## src/rtl/alut_addr_checker_gen_if.sv

```systemverilog
// Bus bundle for the ALUT address checker: command handshake, result and table-memory port.
// The slave modport is the checker's view; master is the requester/memory side.
interface alut_addr_checker_gen_if #(
  parameter int NUM_PORTS = 4,
  parameter int ADDR_W    = 48,
  parameter int HASH_W    = 8,
  parameter int TIME_W    = 32
);
  localparam int PORT_W = (NUM_PORTS > 1) ? $clog2(NUM_PORTS) : 1;
  localparam int EW     = 1 + TIME_W + PORT_W + ADDR_W;

  logic                 cmd_valid;
  logic                 cmd_ready;
  logic [ADDR_W-1:0]    d_addr;
  logic [ADDR_W-1:0]    s_addr;
  logic [PORT_W-1:0]    s_port;
  logic [ADDR_W-1:0]    mac_addr;
  logic [TIME_W-1:0]    curr_time;
  logic [TIME_W-1:0]    max_age;
  logic                 clear_reused;
  logic                 done;
  logic [NUM_PORTS:0]   d_port;
  logic                 busy;
  logic [HASH_W-1:0]    mem_addr;
  logic                 mem_rd;
  logic                 mem_wr;
  logic [EW-1:0]        mem_wdata;
  logic [EW-1:0]        mem_rdata;
  logic                 reused;
  logic [ADDR_W-1:0]    lst_inv_addr;
  logic [PORT_W-1:0]    lst_inv_port;

  modport slave (
    input  cmd_valid, d_addr, s_addr, s_port, mac_addr, curr_time, max_age,
           clear_reused, mem_rdata,
    output cmd_ready, done, d_port, busy, mem_addr, mem_rd, mem_wr, mem_wdata,
           reused, lst_inv_addr, lst_inv_port
  );

  modport master (
    output cmd_valid, d_addr, s_addr, s_port, mac_addr, curr_time, max_age,
           clear_reused, mem_rdata,
    input  cmd_ready, done, d_port, busy, mem_addr, mem_rd, mem_wr, mem_wdata,
           reused, lst_inv_addr, lst_inv_port
  );
endinterface

```

## src/rtl/alut_addr_checker_gen.sv

```systemverilog
// ALUT address checker: destination lookup, source learning and reuse detection over a hashed table.
// Optional macro BCAST_FILTER_EN floods broadcast destinations without a table lookup.
module alut_addr_checker_gen #(
  parameter int NUM_PORTS = 4,
  parameter int ADDR_W    = 48,
  parameter int HASH_W    = 8,
  parameter int TIME_W    = 32
) (
  input logic pclk,
  input logic p_reset,
  alut_addr_checker_gen_if.slave bus
);
  localparam int PORT_W = (NUM_PORTS > 1) ? $clog2(NUM_PORTS) : 1;
  localparam int EW     = 1 + TIME_W + PORT_W + ADDR_W;
  localparam int NCH    = (ADDR_W + HASH_W - 1) / HASH_W;

  typedef enum logic [2:0] {
    IDLE, MAC_CHK, RD_DEST, DEST_EVAL, RD_SRC, SRC_EVAL, WR_SRC, DONE
  } state_t;

  state_t               state_q, state_d;
  logic [ADDR_W-1:0]    dAddr_q, dAddr_d;
  logic [ADDR_W-1:0]    sAddr_q, sAddr_d;
  logic [PORT_W-1:0]    sPort_q, sPort_d;
  logic [TIME_W-1:0]    time_q, time_d;
  logic [NUM_PORTS:0]   dPort_q, dPort_d;
  logic                 done_q, done_d;
  logic                 reused_q, reused_d;
  logic [ADDR_W-1:0]    lstInvAddr_q, lstInvAddr_d;
  logic [PORT_W-1:0]    lstInvPort_q, lstInvPort_d;

  logic                 accept;
  logic                 entValid;
  logic [TIME_W-1:0]    entTime;
  logic [PORT_W-1:0]    entPort;
  logic [ADDR_W-1:0]    entAddr;
  logic [TIME_W-1:0]    entAge;
  logic                 hit;

  // XOR-fold of the address; the top chunk is zero-extended when widths do not divide evenly
  function automatic logic [HASH_W-1:0] hashAddr(input logic [ADDR_W-1:0] a);
    logic [NCH*HASH_W-1:0] ext;
    logic [HASH_W-1:0]     h;
    ext = '0;
    ext[ADDR_W-1:0] = a;
    h = '0;
    for (int i = 0; i < NCH; i++) begin
      h = h ^ ext[i*HASH_W +: HASH_W];
    end
    return h;
  endfunction

  function automatic logic [NUM_PORTS-1:0] onehot(input logic [PORT_W-1:0] p);
    logic [NUM_PORTS-1:0] v;
    v = '0;
    for (int i = 0; i < NUM_PORTS; i++) begin
      v[i] = (int'(p) == i);
    end
    return v;
  endfunction

  assign accept   = bus.cmd_valid && (state_q == IDLE);
  assign entValid = bus.mem_rdata[EW-1];
  assign entTime  = bus.mem_rdata[ADDR_W+PORT_W +: TIME_W];
  assign entPort  = bus.mem_rdata[ADDR_W +: PORT_W];
  assign entAddr  = bus.mem_rdata[ADDR_W-1:0];
  // Modulo subtraction keeps the age correct across timestamp wrap-around
  assign entAge   = time_q - entTime;
  assign hit      = entValid && (entAddr == dAddr_q) && (entAge <= bus.max_age);

  always_comb begin
    state_d      = state_q;
    dAddr_d      = dAddr_q;
    sAddr_d      = sAddr_q;
    sPort_d      = sPort_q;
    time_d       = time_q;
    dPort_d      = dPort_q;
    done_d       = (state_q == DONE);
    reused_d     = reused_q;
    lstInvAddr_d = lstInvAddr_q;
    lstInvPort_d = lstInvPort_q;

    if (bus.clear_reused) begin
      reused_d = 1'b0;
    end

    case (state_q)
      IDLE: begin
        if (accept) begin
          dAddr_d = bus.d_addr;
          sAddr_d = bus.s_addr;
          sPort_d = bus.s_port;
          time_d  = bus.curr_time;
          state_d = MAC_CHK;
        end
      end
      MAC_CHK: begin
        if (dAddr_q == bus.mac_addr) begin
          dPort_d = {1'b1, {NUM_PORTS{1'b0}}};
          state_d = DONE;
        end
`ifdef BCAST_FILTER_EN
        else if (&dAddr_q) begin
          dPort_d = {1'b0, ~onehot(sPort_q)};
          state_d = RD_SRC;
        end
`endif
        else begin
          state_d = RD_DEST;
        end
      end
      RD_DEST: state_d = DEST_EVAL;
      DEST_EVAL: begin
        if (hit) begin
          dPort_d = {1'b0, onehot(entPort) & ~onehot(sPort_q)};
        end else begin
          dPort_d = {1'b0, ~onehot(sPort_q)};
        end
        state_d = RD_SRC;
      end
      RD_SRC: state_d = SRC_EVAL;
      SRC_EVAL: begin
        if (entValid && (entAddr != sAddr_q)) begin
          reused_d     = 1'b1;
          lstInvAddr_d = entAddr;
          lstInvPort_d = entPort;
        end
        state_d = WR_SRC;
      end
      WR_SRC: state_d = DONE;
      DONE:   state_d = IDLE;
      default: state_d = IDLE;
    endcase
  end

  always_ff @(posedge pclk or posedge p_reset) begin
    if (p_reset) begin
      state_q      <= IDLE;
      dAddr_q      <= '0;
      sAddr_q      <= '0;
      sPort_q      <= '0;
      time_q       <= '0;
      dPort_q      <= {1'b0, {NUM_PORTS{1'b1}}};
      done_q       <= 1'b0;
      reused_q     <= 1'b0;
      lstInvAddr_q <= '0;
      lstInvPort_q <= '0;
    end else begin
      state_q      <= state_d;
      dAddr_q      <= dAddr_d;
      sAddr_q      <= sAddr_d;
      sPort_q      <= sPort_d;
      time_q       <= time_d;
      dPort_q      <= dPort_d;
      done_q       <= done_d;
      reused_q     <= reused_d;
      lstInvAddr_q <= lstInvAddr_d;
      lstInvPort_q <= lstInvPort_d;
    end
  end

  // Memory strobes decode straight from the state so reset drops them immediately
  always_comb begin
    bus.mem_rd    = 1'b0;
    bus.mem_wr    = 1'b0;
    bus.mem_addr  = '0;
    bus.mem_wdata = '0;
    case (state_q)
      RD_DEST: begin
        bus.mem_rd   = 1'b1;
        bus.mem_addr = hashAddr(dAddr_q);
      end
      RD_SRC: begin
        bus.mem_rd   = 1'b1;
        bus.mem_addr = hashAddr(sAddr_q);
      end
      WR_SRC: begin
        bus.mem_wr    = 1'b1;
        bus.mem_addr  = hashAddr(sAddr_q);
        bus.mem_wdata = {1'b1, time_q, sPort_q, sAddr_q};
      end
      default: ;
    endcase
  end

  assign bus.cmd_ready    = (state_q == IDLE);
  assign bus.busy         = (state_q != IDLE);
  assign bus.done         = done_q;
  assign bus.d_port       = dPort_q;
  assign bus.reused       = reused_q;
  assign bus.lst_inv_addr = lstInvAddr_q;
  assign bus.lst_inv_port = lstInvPort_q;
endmodule

```

## src/flat_wrapper.sv

```systemverilog
// flat-port wrapper written by rule: the top's interface ports become plain ports
module alut_addr_checker_gen_flat 
#(
  parameter int NUM_PORTS = 4,
  parameter int ADDR_W    = 48,
  parameter int HASH_W    = 8,
  parameter int TIME_W    = 32
)
  (pclk, p_reset, bus_cmd_valid, bus_d_addr, bus_s_addr, bus_s_port, bus_mac_addr, bus_curr_time, bus_max_age, bus_clear_reused, bus_mem_rdata, bus_cmd_ready, bus_done, bus_d_port, bus_busy, bus_mem_addr, bus_mem_rd, bus_mem_wr, bus_mem_wdata, bus_reused, bus_lst_inv_addr, bus_lst_inv_port);
  alut_addr_checker_gen_if #(.NUM_PORTS(NUM_PORTS), .ADDR_W(ADDR_W), .HASH_W(HASH_W), .TIME_W(TIME_W)) bus_i ();
  input logic pclk;
  input logic p_reset;
  input wire logic [$bits(bus_i.cmd_valid)-1:0] bus_cmd_valid;
  input wire logic [$bits(bus_i.d_addr)-1:0] bus_d_addr;
  input wire logic [$bits(bus_i.s_addr)-1:0] bus_s_addr;
  input wire logic [$bits(bus_i.s_port)-1:0] bus_s_port;
  input wire logic [$bits(bus_i.mac_addr)-1:0] bus_mac_addr;
  input wire logic [$bits(bus_i.curr_time)-1:0] bus_curr_time;
  input wire logic [$bits(bus_i.max_age)-1:0] bus_max_age;
  input wire logic [$bits(bus_i.clear_reused)-1:0] bus_clear_reused;
  input wire logic [$bits(bus_i.mem_rdata)-1:0] bus_mem_rdata;
  output wire logic [$bits(bus_i.cmd_ready)-1:0] bus_cmd_ready;
  output wire logic [$bits(bus_i.done)-1:0] bus_done;
  output wire logic [$bits(bus_i.d_port)-1:0] bus_d_port;
  output wire logic [$bits(bus_i.busy)-1:0] bus_busy;
  output wire logic [$bits(bus_i.mem_addr)-1:0] bus_mem_addr;
  output wire logic [$bits(bus_i.mem_rd)-1:0] bus_mem_rd;
  output wire logic [$bits(bus_i.mem_wr)-1:0] bus_mem_wr;
  output wire logic [$bits(bus_i.mem_wdata)-1:0] bus_mem_wdata;
  output wire logic [$bits(bus_i.reused)-1:0] bus_reused;
  output wire logic [$bits(bus_i.lst_inv_addr)-1:0] bus_lst_inv_addr;
  output wire logic [$bits(bus_i.lst_inv_port)-1:0] bus_lst_inv_port;
  assign bus_i.cmd_valid = bus_cmd_valid;
  assign bus_i.d_addr = bus_d_addr;
  assign bus_i.s_addr = bus_s_addr;
  assign bus_i.s_port = bus_s_port;
  assign bus_i.mac_addr = bus_mac_addr;
  assign bus_i.curr_time = bus_curr_time;
  assign bus_i.max_age = bus_max_age;
  assign bus_i.clear_reused = bus_clear_reused;
  assign bus_i.mem_rdata = bus_mem_rdata;
  assign bus_cmd_ready = bus_i.cmd_ready;
  assign bus_done = bus_i.done;
  assign bus_d_port = bus_i.d_port;
  assign bus_busy = bus_i.busy;
  assign bus_mem_addr = bus_i.mem_addr;
  assign bus_mem_rd = bus_i.mem_rd;
  assign bus_mem_wr = bus_i.mem_wr;
  assign bus_mem_wdata = bus_i.mem_wdata;
  assign bus_reused = bus_i.reused;
  assign bus_lst_inv_addr = bus_i.lst_inv_addr;
  assign bus_lst_inv_port = bus_i.lst_inv_port;
  alut_addr_checker_gen #(.NUM_PORTS(NUM_PORTS), .ADDR_W(ADDR_W), .HASH_W(HASH_W), .TIME_W(TIME_W)) u_core (.pclk(pclk), .p_reset(p_reset), .bus(bus_i));
endmodule
```

## config.mk

```make
export PLATFORM = asap7
export DESIGN_NAME = alut_addr_checker_gen_flat
export DESIGN_NICKNAME = d
export VERILOG_FILES = /design/src/rtl/alut_addr_checker_gen_if.sv /design/src/rtl/alut_addr_checker_gen.sv /design/src/flat_wrapper.sv
export SDC_FILE = /design/constraint.sdc
export NUM_CORES = 1
export LEC_CHECK = 0
export ABC_AREA = 1
export BUFFER_PORTS_ARGS = -buffer_cell BUFx2_ASAP7_75t_R
export CAP_MARGIN = 20
export CELL_PAD_IN_SITES_DETAIL_PLACEMENT = 2
export CELL_PAD_IN_SITES_GLOBAL_PLACEMENT = 2
export CORE_ASPECT_RATIO = 1.1
export CORE_MARGIN = 1.2
export CORE_UTILIZATION = 35
export CORNER = WC
export CTS_CLUSTER_SIZE = 40
export DETAILED_ROUTE_END_ITERATION = 16
export PLACE_DENSITY = 0.88
export SYNTH_ARGS = -nofsm -noshare
export SYNTH_HDL_FRONTEND = slang
export SYNTH_SLANG_ARGS = --single-unit
```

## constraint.sdc

```tcl
# times in ps, capacitances in fF
create_clock -name pclk -period 4100 [get_ports pclk]
set_clock_uncertainty 20 [all_clocks]
set_input_delay 820 -clock pclk [delete_from_list [all_inputs] [get_ports pclk]]
set_output_delay 820 -clock pclk [all_outputs]
set_load 5 [all_outputs]
```

==> results of run 1 <==
power by group:
part           switching, mW  total [mW]  internal [mW]
clock                 0.0230      0.0485         0.0253
combinational          0.148       0.287          0.137
sequential            0.0341       0.109         0.0746
worst max path at each step:
| stage | cells past startpoint | endpoint | start | slack (ps) |
|---|---|---|---|---|
| after global routing | 6 | bus_mem_wdata[23] | u_core.state_q[1] | 2446 |
| after global placement | 21 | u_core.bus.d_port[0] | bus_mem_rdata[50] | 2546 |
| final | 6 | bus_mem_wdata[23] | u_core.state_q[1] | 2464 |
| after CTS | 6 | bus_mem_wdata[23] | u_core.state_q[1] | 2467 |
| after floorplan | 1 | u_core.bus.d_port[0] | p_reset | 2099 |
| after detailed placement | 21 | u_core.bus.d_port[3] | bus_mem_rdata[50] | 2522 |
cells in the mapped netlist (6+ instances only):
master       number  share of area (%)
AND5x1           11               0.55
NOR2x2           15               0.94
DFFASRHQNx1     190                 31
AND4x1            7               0.31
BUFx3             7               0.26
NAND3x1           7               0.48
BUFx2            68                2.1
XNOR2x2          46                3.2
OAI22x1          11               0.69
AO221x1           8               0.50
OR5x1             7               0.35
OR2x2             7               0.26
XOR2x2          187                 13
AND2x2           35                1.3
AOI21x1          81                4.1
AO22x1            9               0.51
XNOR2x1           6               0.45
AND3x1           74                2.8
AO32x1            8               0.40
NAND2x1         201                7.6
MAJx2            10               0.56
OAI21x1          79                4.0
NOR3x1           11               0.76
OR3x1             6               0.23
NOR2x1          209                7.9
NAND2x2          12               0.75
INVx2             6               0.15
AO21x1          103                3.9
OA21x2          122                5.3
INVx1           207                3.9
logic make-up after synthesis:
group	after synthesis	synth area share, %
other	1	0.0188
xor gates and xnor gates	239	16.5
AOI/OAI and AO/OA	434	20.2
buffers and inverters	294	6.80
DFF	190	30.9
and+or+nand+nor	614	24.9
adders and majority gates	11	0.652
sequential cells by signal, summed over array words and instances (netlist names), 2 cells and up:
register,flops
u_core.time_q,32
u_core.sAddr_q,48
u_core.bus.d_port,5
u_core.state_q,3
u_core.bus.lst_inv_port,2
u_core.bus.lst_inv_addr,48
u_core.sPort_q,2
u_core.dAddr_q,48
routing by layer:
metal  vias up  GRT usage [%]  share of wire (%)
M7           -              0                  0
M6           0              0              0.012
M5           2           4.56                5.4
M4         298           5.48                 11
M3        1296           27.8                 51
M2       10600           24.5                 32
M1        6727              -                  -
worst reg2reg max path, stage by stage, from the launching register on:
cell         delay (ps)
DFFASRHQNx1         136
NAND2x1              53
INVx1                28
FAx1                 65
INVx1                50
NOR3x1               29
OAI21x1              25
OAI21x1              42
AOI21x1              38
OAI21x1              42
AND2x2               42
OAI21x1              21
NAND2x1              33
NOR2x2               27
NAND2x2              25
NOR2x2               28
NAND3x1              33
OAI21x1              32
NAND2x2              34
OAI21x1              26
NAND2x2              18
placed cells by master, fill, tap and decap left out, drive strengths merged:
cell	count
MAJ	10
AND2	39
AO22	9
XNOR2	52
AOI22	3
OA211	2
AOI21	81
FA	1
NAND3	9
BUF	478
OAI22	11
CKINVDC	11
NAND2	213
DFFASRHQN	190
OR2	7
OR3	6
INV	216
OR4	5
NOR2	224
AO221	8
AOI221	2
AO21	104
AO32	8
XOR2	187
OA21	122
NOR3	11
OAI21	79
TIEHI	190
AND5	11
AND4	8
AOI211	1
OR5	7
AND3	74
OA22	4
layout make-up:
class                           instances  area, um2  area share (%)
Tap cell                              198       5.77            2.03
Clock inverter                         14       4.04            1.42
Sequential cell                       190       72.0            25.3
Inverter                              213       9.51            3.34
Timing Repair Buffer                  460       34.2            12.0
Multi-Input combinational cell       1298        145            51.0
Clock buffer                           18       5.48            1.93
Tie cell                              190       8.31            2.92
metrics by stage:
step / utilization [%] / power (mW) / setup slack [ps] / cell area [um2] / hold WS, ps
2_1_floorplan: - / 0.343 / 2099 / 241 / 60.2
3_3_place_gp: 41.9 / 0.389 / 2546 / 274 / 63.9
3_5_place_dp: 41.9 / 0.395 / 2522 / 274 / 64.0
4_1_cts: 43.3 / 0.445 / 2467 / 284 / 63.9
5_1_grt: 43.4 / 0.460 / 2446 / 284 / 65.4
6_report: 43.4 / 0.444 / 2464 / 284 / 62.5
==> results.txt, run 1 <==
Slew margin rel. - 12.1%
Distinct cells, synth - 44
CTS resizes - 0
WHS Endpoint - u_core.bus.d_port[4]
Arr. time, crit path - 796 ps
FILL cells - 4,248
Share of cells above drive strength 1 - 39.8%
Cell Area, Synth - 233 um2
Max_cap viols - 0
GRT Total Usage - 12.8%
Main flop type after synthesis - DFFASRHQNx1
Clk Latency, worst-skew pair - 129 ps
Power density cells - 1560 nW/um2
Final setup fails - 0
DRC - 0
R2R Setup Slk - 3214 ps
Crit. End Element - primary output
Die Width - 27.0 um
Die area - 795 um2
Ys async rst share - 100%
Syn Area/Cell - 0.131 um2
Placed Cells - 2,548
Worst vdd ir - 0.000541 V
Crit path buffers/inverters - 4
CORE AREA - 655 um2
WL M2 - 2790 um
Setup_tns - 0 ps
Final ANT Viol Nets - 0
Number of global-route vias before repair - 18,600
RSZ-0062 raised after global routing - no
Via/cell ratio - 7.34
Post-DP HPWL - 7160 um
Worst Tran Pin Value - 281 ps
Min cycle time layout - 1636 ps
Post-CTS setup buffer count - 0
I/O pin count - 449
First-pass DRT Iterations - 4
R2R depth - 20
Startpoint types - flip-flop
Worst-case clock buffer depth - 2
Reg clk slew, reported paths - 26 ps
Register bit total from synthesis - 190
Port buffer count - 448
Achievable Freq - 611 MHz
Slowest CP cell - DFFASRHQNx1
DRT iter0 DRCs - 345
Grt total ovfl - 0
CTS root buffer - BUFx8
Final hold viol count - 0
Hold Path Cell Cnt - 1
Worst path cell trace - INVx2 -> AND3x1 -> INVx4 -> BUFx2 -> NOR2x1 -> BUFx2
Worst r2r src - u_core.time_q[0]
Post-CTS Hold Fix Bufs - 0
Critical Path Fanout Max - 34
Hold Crit Start - u_core.bus.d_port[4]
Final slew viol count - 0
Largest stage delay on the critical path - 131 ps
Worst R2R End - u_core.bus.d_port[2]
CTS tree - built
Setup CP Type - reg -> out
Syn-to-layout area delta - 22.1%
Synthesized instance count - 1,783
CTS H-tree depth - 4
Most used cell, CP - BUFx2
WL/cell - 3.35 um
Placer Congestion - 0.618
Largest delay share family, worst path - buffers and inverters
First-pass GRT wire length - 12,200 um
Ys Warns - 1
M3 WL - 4450 um
Non-filler instance count after layout - 2,581
Period utilization - 39.9%
Row cnt - 99
WP data required - 3260 ps
# diodes - 0
Via count - 19,000
Worst hold-check path type - reg -> reg
Initial Util - 35.5%
Total CTS buffers - 17
Total leakage power - 2770 nW
Pin count of the biggest net entering global routing - 102
Chip height - 29.4 um
# nets final - 2,668
Sequential area share after synthesis - 30.9%
Wire length on M4 - 942 um
Clock Sinks - 190
Outcome - finished clean
Final WL - 8650 um
Note: power is estimated with default switching activity, not from simulation.
==> inputs of run 2 (changes only) <==
==> constraint.sdc (replaced) <==
# times in ps, capacitances in fF
create_clock -name pclk -period 1511 [get_ports pclk]
set_clock_uncertainty 20 [all_clocks]
set_input_delay 302.2 -clock pclk [delete_from_list [all_inputs] [get_ports pclk]]
set_output_delay 302.2 -clock pclk [all_outputs]
set_load 5 [all_outputs]
==> results.txt, run 2 (synthesis gave the netlist of run 1 again) <==
Worst-case clock buffer depth - 2 (unchanged)
CTS root buffer - BUFx8
Slowest CP cell - DFFASRHQNx1
CTS H-tree depth - 4 (unchanged)
Grt total ovfl - 0 (unchanged)
Worst vdd ir - 0.00120 V (+120%)
Clock Sinks - 190 (unchanged)
Max_cap viols - 0 (unchanged)
Die area - 795 um2 (unchanged)
Worst path cell trace - INVx2 -> AND3x1 -> INVx4 -> BUFx2 -> NOR2x1 -> BUFx2
Final WL - 8590 um (-0.66%)
Post-DP HPWL - 7150 um (-0.10%)
CORE AREA - 655 um2 (unchanged)
Total CTS buffers - 17 (unchanged)
Multi-input combinational cell area - 145 um2 (unchanged)
I/O pin count - 449 (unchanged)
Worst hold-check path type - reg -> reg
Arr. time, crit path - 789 ps (-7 ps)
Most common cell after layout, fill and taps aside - BUFx2
# nets final - 2,668 (unchanged)
Pin count of the biggest net entering global routing - 102 (unchanged)
Period utilization - 73.6%
CTS resizes - 0 (unchanged)
Chip height - 29.4 um (unchanged)
Number of global-route vias before repair - 18,600 (-0.097%)
Power density cells - 4240 nW/um2 (+170%)
WL/cell - 3.33 um (-0.66%)
Comb pwr share - 64.5% (about the same)
RSZ-0062 raised after global routing - no
Sw Ratio - 46.4% (+0.30 points)
Via count - 19,100 (+0.52%)
Seq. cell area - 72.0 um2 (unchanged)
Final hold viol count - 0 (unchanged)
Final Power - 1.20 mW (+170%)
DP Area - 274 um2 (about the same)
Final setup fails - 0 (unchanged)
DRC - 0 (unchanged)
Achievable Freq - 900 MHz
WP data required - 1189 ps (-2071 ps)
Non-filler instance count after layout - 2,581 (unchanged)
P_int - 0.641 mW (+170%)
Worst Tran Pin Value - 312 ps (+31.2 ps)
Crit. End Element - primary output
Flop pwr share - 24.6% (about the same)
Min cycle time layout - 1111 ps
Total leakage power - 2760 nW (-0.53%)
Setup CP Type - reg -> out
Share of cells above drive strength 1 - 39.8% (unchanged)
Setup_tns - 0 ps (unchanged)
Placed Cells - 2,549 (+0.039%)
Post-CTS Hold Fix Bufs - 0 (unchanged)
Final ANT Viol Nets - 0 (unchanged)
Final slew viol count - 0 (unchanged)
Post-CTS setup buffer count - 0 (unchanged)
Placer Congestion - 0.617 (-0.19%)
Clk Latency, worst-skew pair - 127 ps (-2 ps)
Most frequent cells in the layout - BUFx2 (454), NOR2x1 (209), INVx1 (204)
Reg clk slew, reported paths - 24 ps (-2 ps)
DRT iter0 DRCs - 341 (-1.2%)
Most used cell, CP - BUFx2
FILL cells - 4,171 (-1.8%)
First-pass DRT Iterations - 4 (unchanged)
GRT Total Usage - 12.7% (-0.058 points)
Syn-to-layout area delta - 21.7%
Final Instance Area - 283 um2 (-0.31%)
Initial Util - 35.5% (unchanged)
Largest stage delay on the critical path - 130 ps (about the same)
Critical Path Fanout Max - 34 (unchanged)
Die Width - 27.0 um (unchanged)
Port buffer count - 448 (unchanged)
CTS tree - built
Row cnt - 99 (unchanged)
Clk pwr share - 10.9% (about the same)
Startpoint types - flip-flop
Via/cell ratio - 7.38 (+0.52%)
Outcome - finished clean
# diodes - 0 (unchanged)
Psw - 0.557 mW (+170%)
Slew margin rel. - 2.39% (-9.7 points)
First-pass GRT wire length - 12,100 um (-0.57%)
Utilization after layout - 43.2% (-0.13 points)
run 2: cell types whose count changed in the layout (fill, tap and decap cells not counted), sizes merged:
cell	change
CKINVDC	-2
INV	+2
run 2: final timing paths:
check | startpoint | endpoint | slack [ps] | cells after the start
min in group asynchronous | p_reset | u_core.time_q[1] | 214 | 2
setup reg to reg | u_core.time_q[0] | u_core.bus.d_port[0] | 635 | 20
hold / removal | u_core.bus.d_port[4] | u_core.bus.d_port[4] | 65 | 1
hold reg to reg | u_core.bus.d_port[4] | u_core.bus.d_port[4] | 65 | 1
max in group asynchronous | p_reset | u_core.sAddr_q[41] | 858 | 4
setup / recovery | u_core.state_q[1] | bus_mem_wdata[37] | 400 | 6
run 2: power by group through the flow:
| stage | sequential, mW | combinational, mW | clock, mW |
|---|---|---|---|
| CTS | 0.295 | 0.777 | 0.132 |
| detailed placement | 0.296 | 0.773 | 0 |
| global route | 0.299 | 0.806 | 0.136 |
| finish | 0.296 | 0.775 | 0.130 |
| floorplan | 0.265 | 0.661 | 0 |
| global placement | 0.294 | 0.757 | 0 |
run 2: metal layers:
metal  share of wire, %  up-vias  track usage [%]  wire (um)
M7                    0        -                0          0
M6                 0.15        0                0         13
M3                   52     1246             28.2       4460
M5                  4.7        4             3.73        405
M2                   32    10800             24.1       2760
M4                   11      294             5.87        950
M1                    -     6725                -          -
run 2: through the flow:
stage	setup slack (ps)	hold slack, ps
floorplan	27.7	60.2
global placement	476	64.0
detailed placement	458	64.6
CTS	399	64.4
global route	372	67.0
finish	400	64.5
run 2: layout make-up:
class / instances / area share [%]
clock buffer: 18 / 1.90
inverter: 213 / 3.36
timing repair buffer: 460 / 11.9
clock inverter: 14 / 1.32
tap: 198 / 2.04
multi-input combinational: 1298 / 51.1
tie: 190 / 2.93
sequential: 190 / 25.4
run 2: critical path, delay by kind of cell (launching register included):
family,cells,cell delay [ps]
flops,1,130
buf+inv,4,376
simple gates,2,147
==> inputs of run 3 (changes only) <==
==> constraint.sdc (replaced) <==
# times in ps, capacitances in fF
create_clock -name pclk -period 1050 [get_ports pclk]
set_clock_uncertainty 20 [all_clocks]
set_input_delay 210 -clock pclk [delete_from_list [all_inputs] [get_ports pclk]]
set_output_delay 210 -clock pclk [all_outputs]
set_load 5 [all_outputs]
==> results.txt, run 3 (synthesis gave the netlist of run 1 again) <==
CTS H-tree depth - 4 (unchanged)
R2R Setup Slk - 170 ps (-465 ps)
WP data required - 820 ps (-369 ps)
Most used cell, CP - BUFx2
Reg clk slew, reported paths - 24 ps (about the same)
Initial Util - 35.5% (unchanged)
R2R depth - 20 (unchanged)
Row cnt - 99 (unchanged)
CORE AREA - 655 um2 (unchanged)
Post-DP HPWL - 7130 um (-0.29%)
Clk Latency, worst-skew pair - 129 ps (+2 ps)
Worst-case clock buffer depth - 2 (unchanged)
Number of global-route vias before repair - 18,800 (+0.78%)
Via/cell ratio - 7.41 (+0.31%)
Die area - 795 um2 (unchanged)
Grt total ovfl - 0 (unchanged)
RSZ-0062 raised after global routing - no
Worst path cell trace - INVx1 -> AND3x1 -> INVx4 -> BUFx2 -> NOR2x1 -> BUFx2
M3 usage - 27.6% (-0.63 points)
Worst r2r src - u_core.time_q[0]
Share of cells above drive strength 1 - 39.8% (about the same)
# nets final - 2,669 (+0.037%)
Arr. time, crit path - 744 ps (-45 ps)
CTS tree - built
Utilization after layout - 43.3% (about the same)
I/O pin count - 449 (unchanged)
WL/cell - 3.30 um (-0.88%)
Slowest CP cell - DFFASRHQNx1
Total CTS buffers - 17 (unchanged)
Power density cells - 6110 nW/um2 (+44%)
Crit path buffers/inverters - 4 (unchanged)
Non-filler instance count after layout - 2,582 (+0.039%)
Final slew viol count - 0 (unchanged)
Largest delay share family, worst path - buffers and inverters
CTS resizes - 0 (unchanged)
Largest stage delay on the critical path - 138 ps (+8 ps)
GRT Total Usage - 12.7% (-0.076 points)
Slew margin rel. - 19.5% (+17 points)
Via count - 19,100 (+0.35%)
Crit path to - bus_mem_wdata[26]
DRC - 0 (unchanged)
Worst vdd ir - 0.00177 V (+48%)
Post-CTS Hold Fix Bufs - 0 (unchanged)
FILL cells - 4,165 (-0.14%)
M2 Use GR - 24.3% (+0.17 points)
Placed Cells - 2,550 (+0.039%)
Final hold viol count - 0 (unchanged)
Worst R2R End - u_core.bus.d_port[3]
Post-CTS setup buffer count - 0 (unchanged)
CTS root buffer - BUFx8
Crit. End Element - primary output
Die Width - 27.0 um (unchanged)
Port buffer count - 448 (unchanged)
Max_cap viols - 0 (unchanged)
Setup CP Type - reg -> out
Critical Path Source - u_core.state_q[2]
Total leakage power - 2770 nW (+0.36%)
Startpoint types - flip-flop
Worst hold-check path type - reg -> reg
DRT iter0 DRCs - 397 (+16%)
First-pass GRT wire length - 12,000 um (-0.42%)
Syn-to-layout area delta - 21.8% (about the same)
Critical Path Fanout Max - 44 (+29%)
First-pass DRT Iterations - 4 (unchanged)
# diodes - 0 (unchanged)
Placer Congestion - 0.615 (-0.32%)
Outcome - finished clean
Clock Sinks - 190 (unchanged)
Achievable Freq - 1030 MHz
Chip height - 29.4 um (unchanged)
Setup_tns - 0 ps (unchanged)
Most common cell after layout, fill and taps aside - BUFx2
WP depth - 6 (unchanged)
Worst Tran Pin Value - 258 ps (-54.7 ps)
Final ANT Viol Nets - 0 (unchanged)
GR M4 Demand/Resource - 5.84% (-0.024 points)
Most frequent cells in the layout - BUFx2 (454), NOR2x1 (209), INVx1 (204)
Min cycle time layout - 974 ps
Pin count of the biggest net entering global routing - 93 (-8.8%)
Final setup fails - 0 (unchanged)
Final Power - 1.73 mW (+44%)
Layer with the highest usage - M3
Period utilization - 92.7%
Final WL - 8520 um (-0.84%)
run 3: area by class of cell:
| class | instances | area (um2) | share of cell area (%) |
|---|---|---|---|
| tap | 198 | 5.77 | 2.04 |
| multi-input combinational | 1298 | 145 | 51.1 |
| tie | 190 | 8.31 | 2.93 |
| inverter | 213 | 9.54 | 3.36 |
| timing repair buffer | 461 | 33.9 | 11.9 |
| clock buffer | 18 | 5.51 | 1.94 |
| clock inverter | 14 | 3.57 | 1.26 |
| sequential | 190 | 72.0 | 25.4 |
run 3: metal layers:
metal	routed length, um	vias up
M1	-	6728
M6	0	0
M7	0	-
M3	4380	1296
M4	972	293
M2	2750	10800
M5	418	4
run 3: worst min-delay path by stage:
stage | from | endpoint | slack, ps | cells past startpoint
after detailed placement | u_core.bus.d_port[4] | u_core.bus.d_port[4] | 65 | 1
after global routing | u_core.bus.d_port[4] | u_core.bus.d_port[4] | 67 | 1
after global placement | u_core.bus.d_port[4] | u_core.bus.d_port[4] | 64 | 1
after floorplan | u_core.bus.d_port[4] | u_core.bus.d_port[4] | 60 | 1
final | u_core.bus.d_port[4] | u_core.bus.d_port[4] | 65 | 1
after CTS | u_core.bus.d_port[4] | u_core.bus.d_port[4] | 64 | 1
run 3: stage by stage:
step                area (um2)  setup slack (ps)  hold WS, ps
detailed placement         274              85.2         64.5
CTS                        283              80.3         64.3
global route               283              47.2         66.8
finish                     283              76.3         64.7
floorplan                  241               203         60.2
global placement           274               107         64.0
run 3: power breakdown:
group	internal (mW)	total [mW]	leakage, nW	switching (mW)
sequential	0.291	0.425	481	0.133
combinational	0.533	1.11	2120	0.579
clock	0.101	0.194	165	0.0928
total	0.925	1.73	2770	0.804
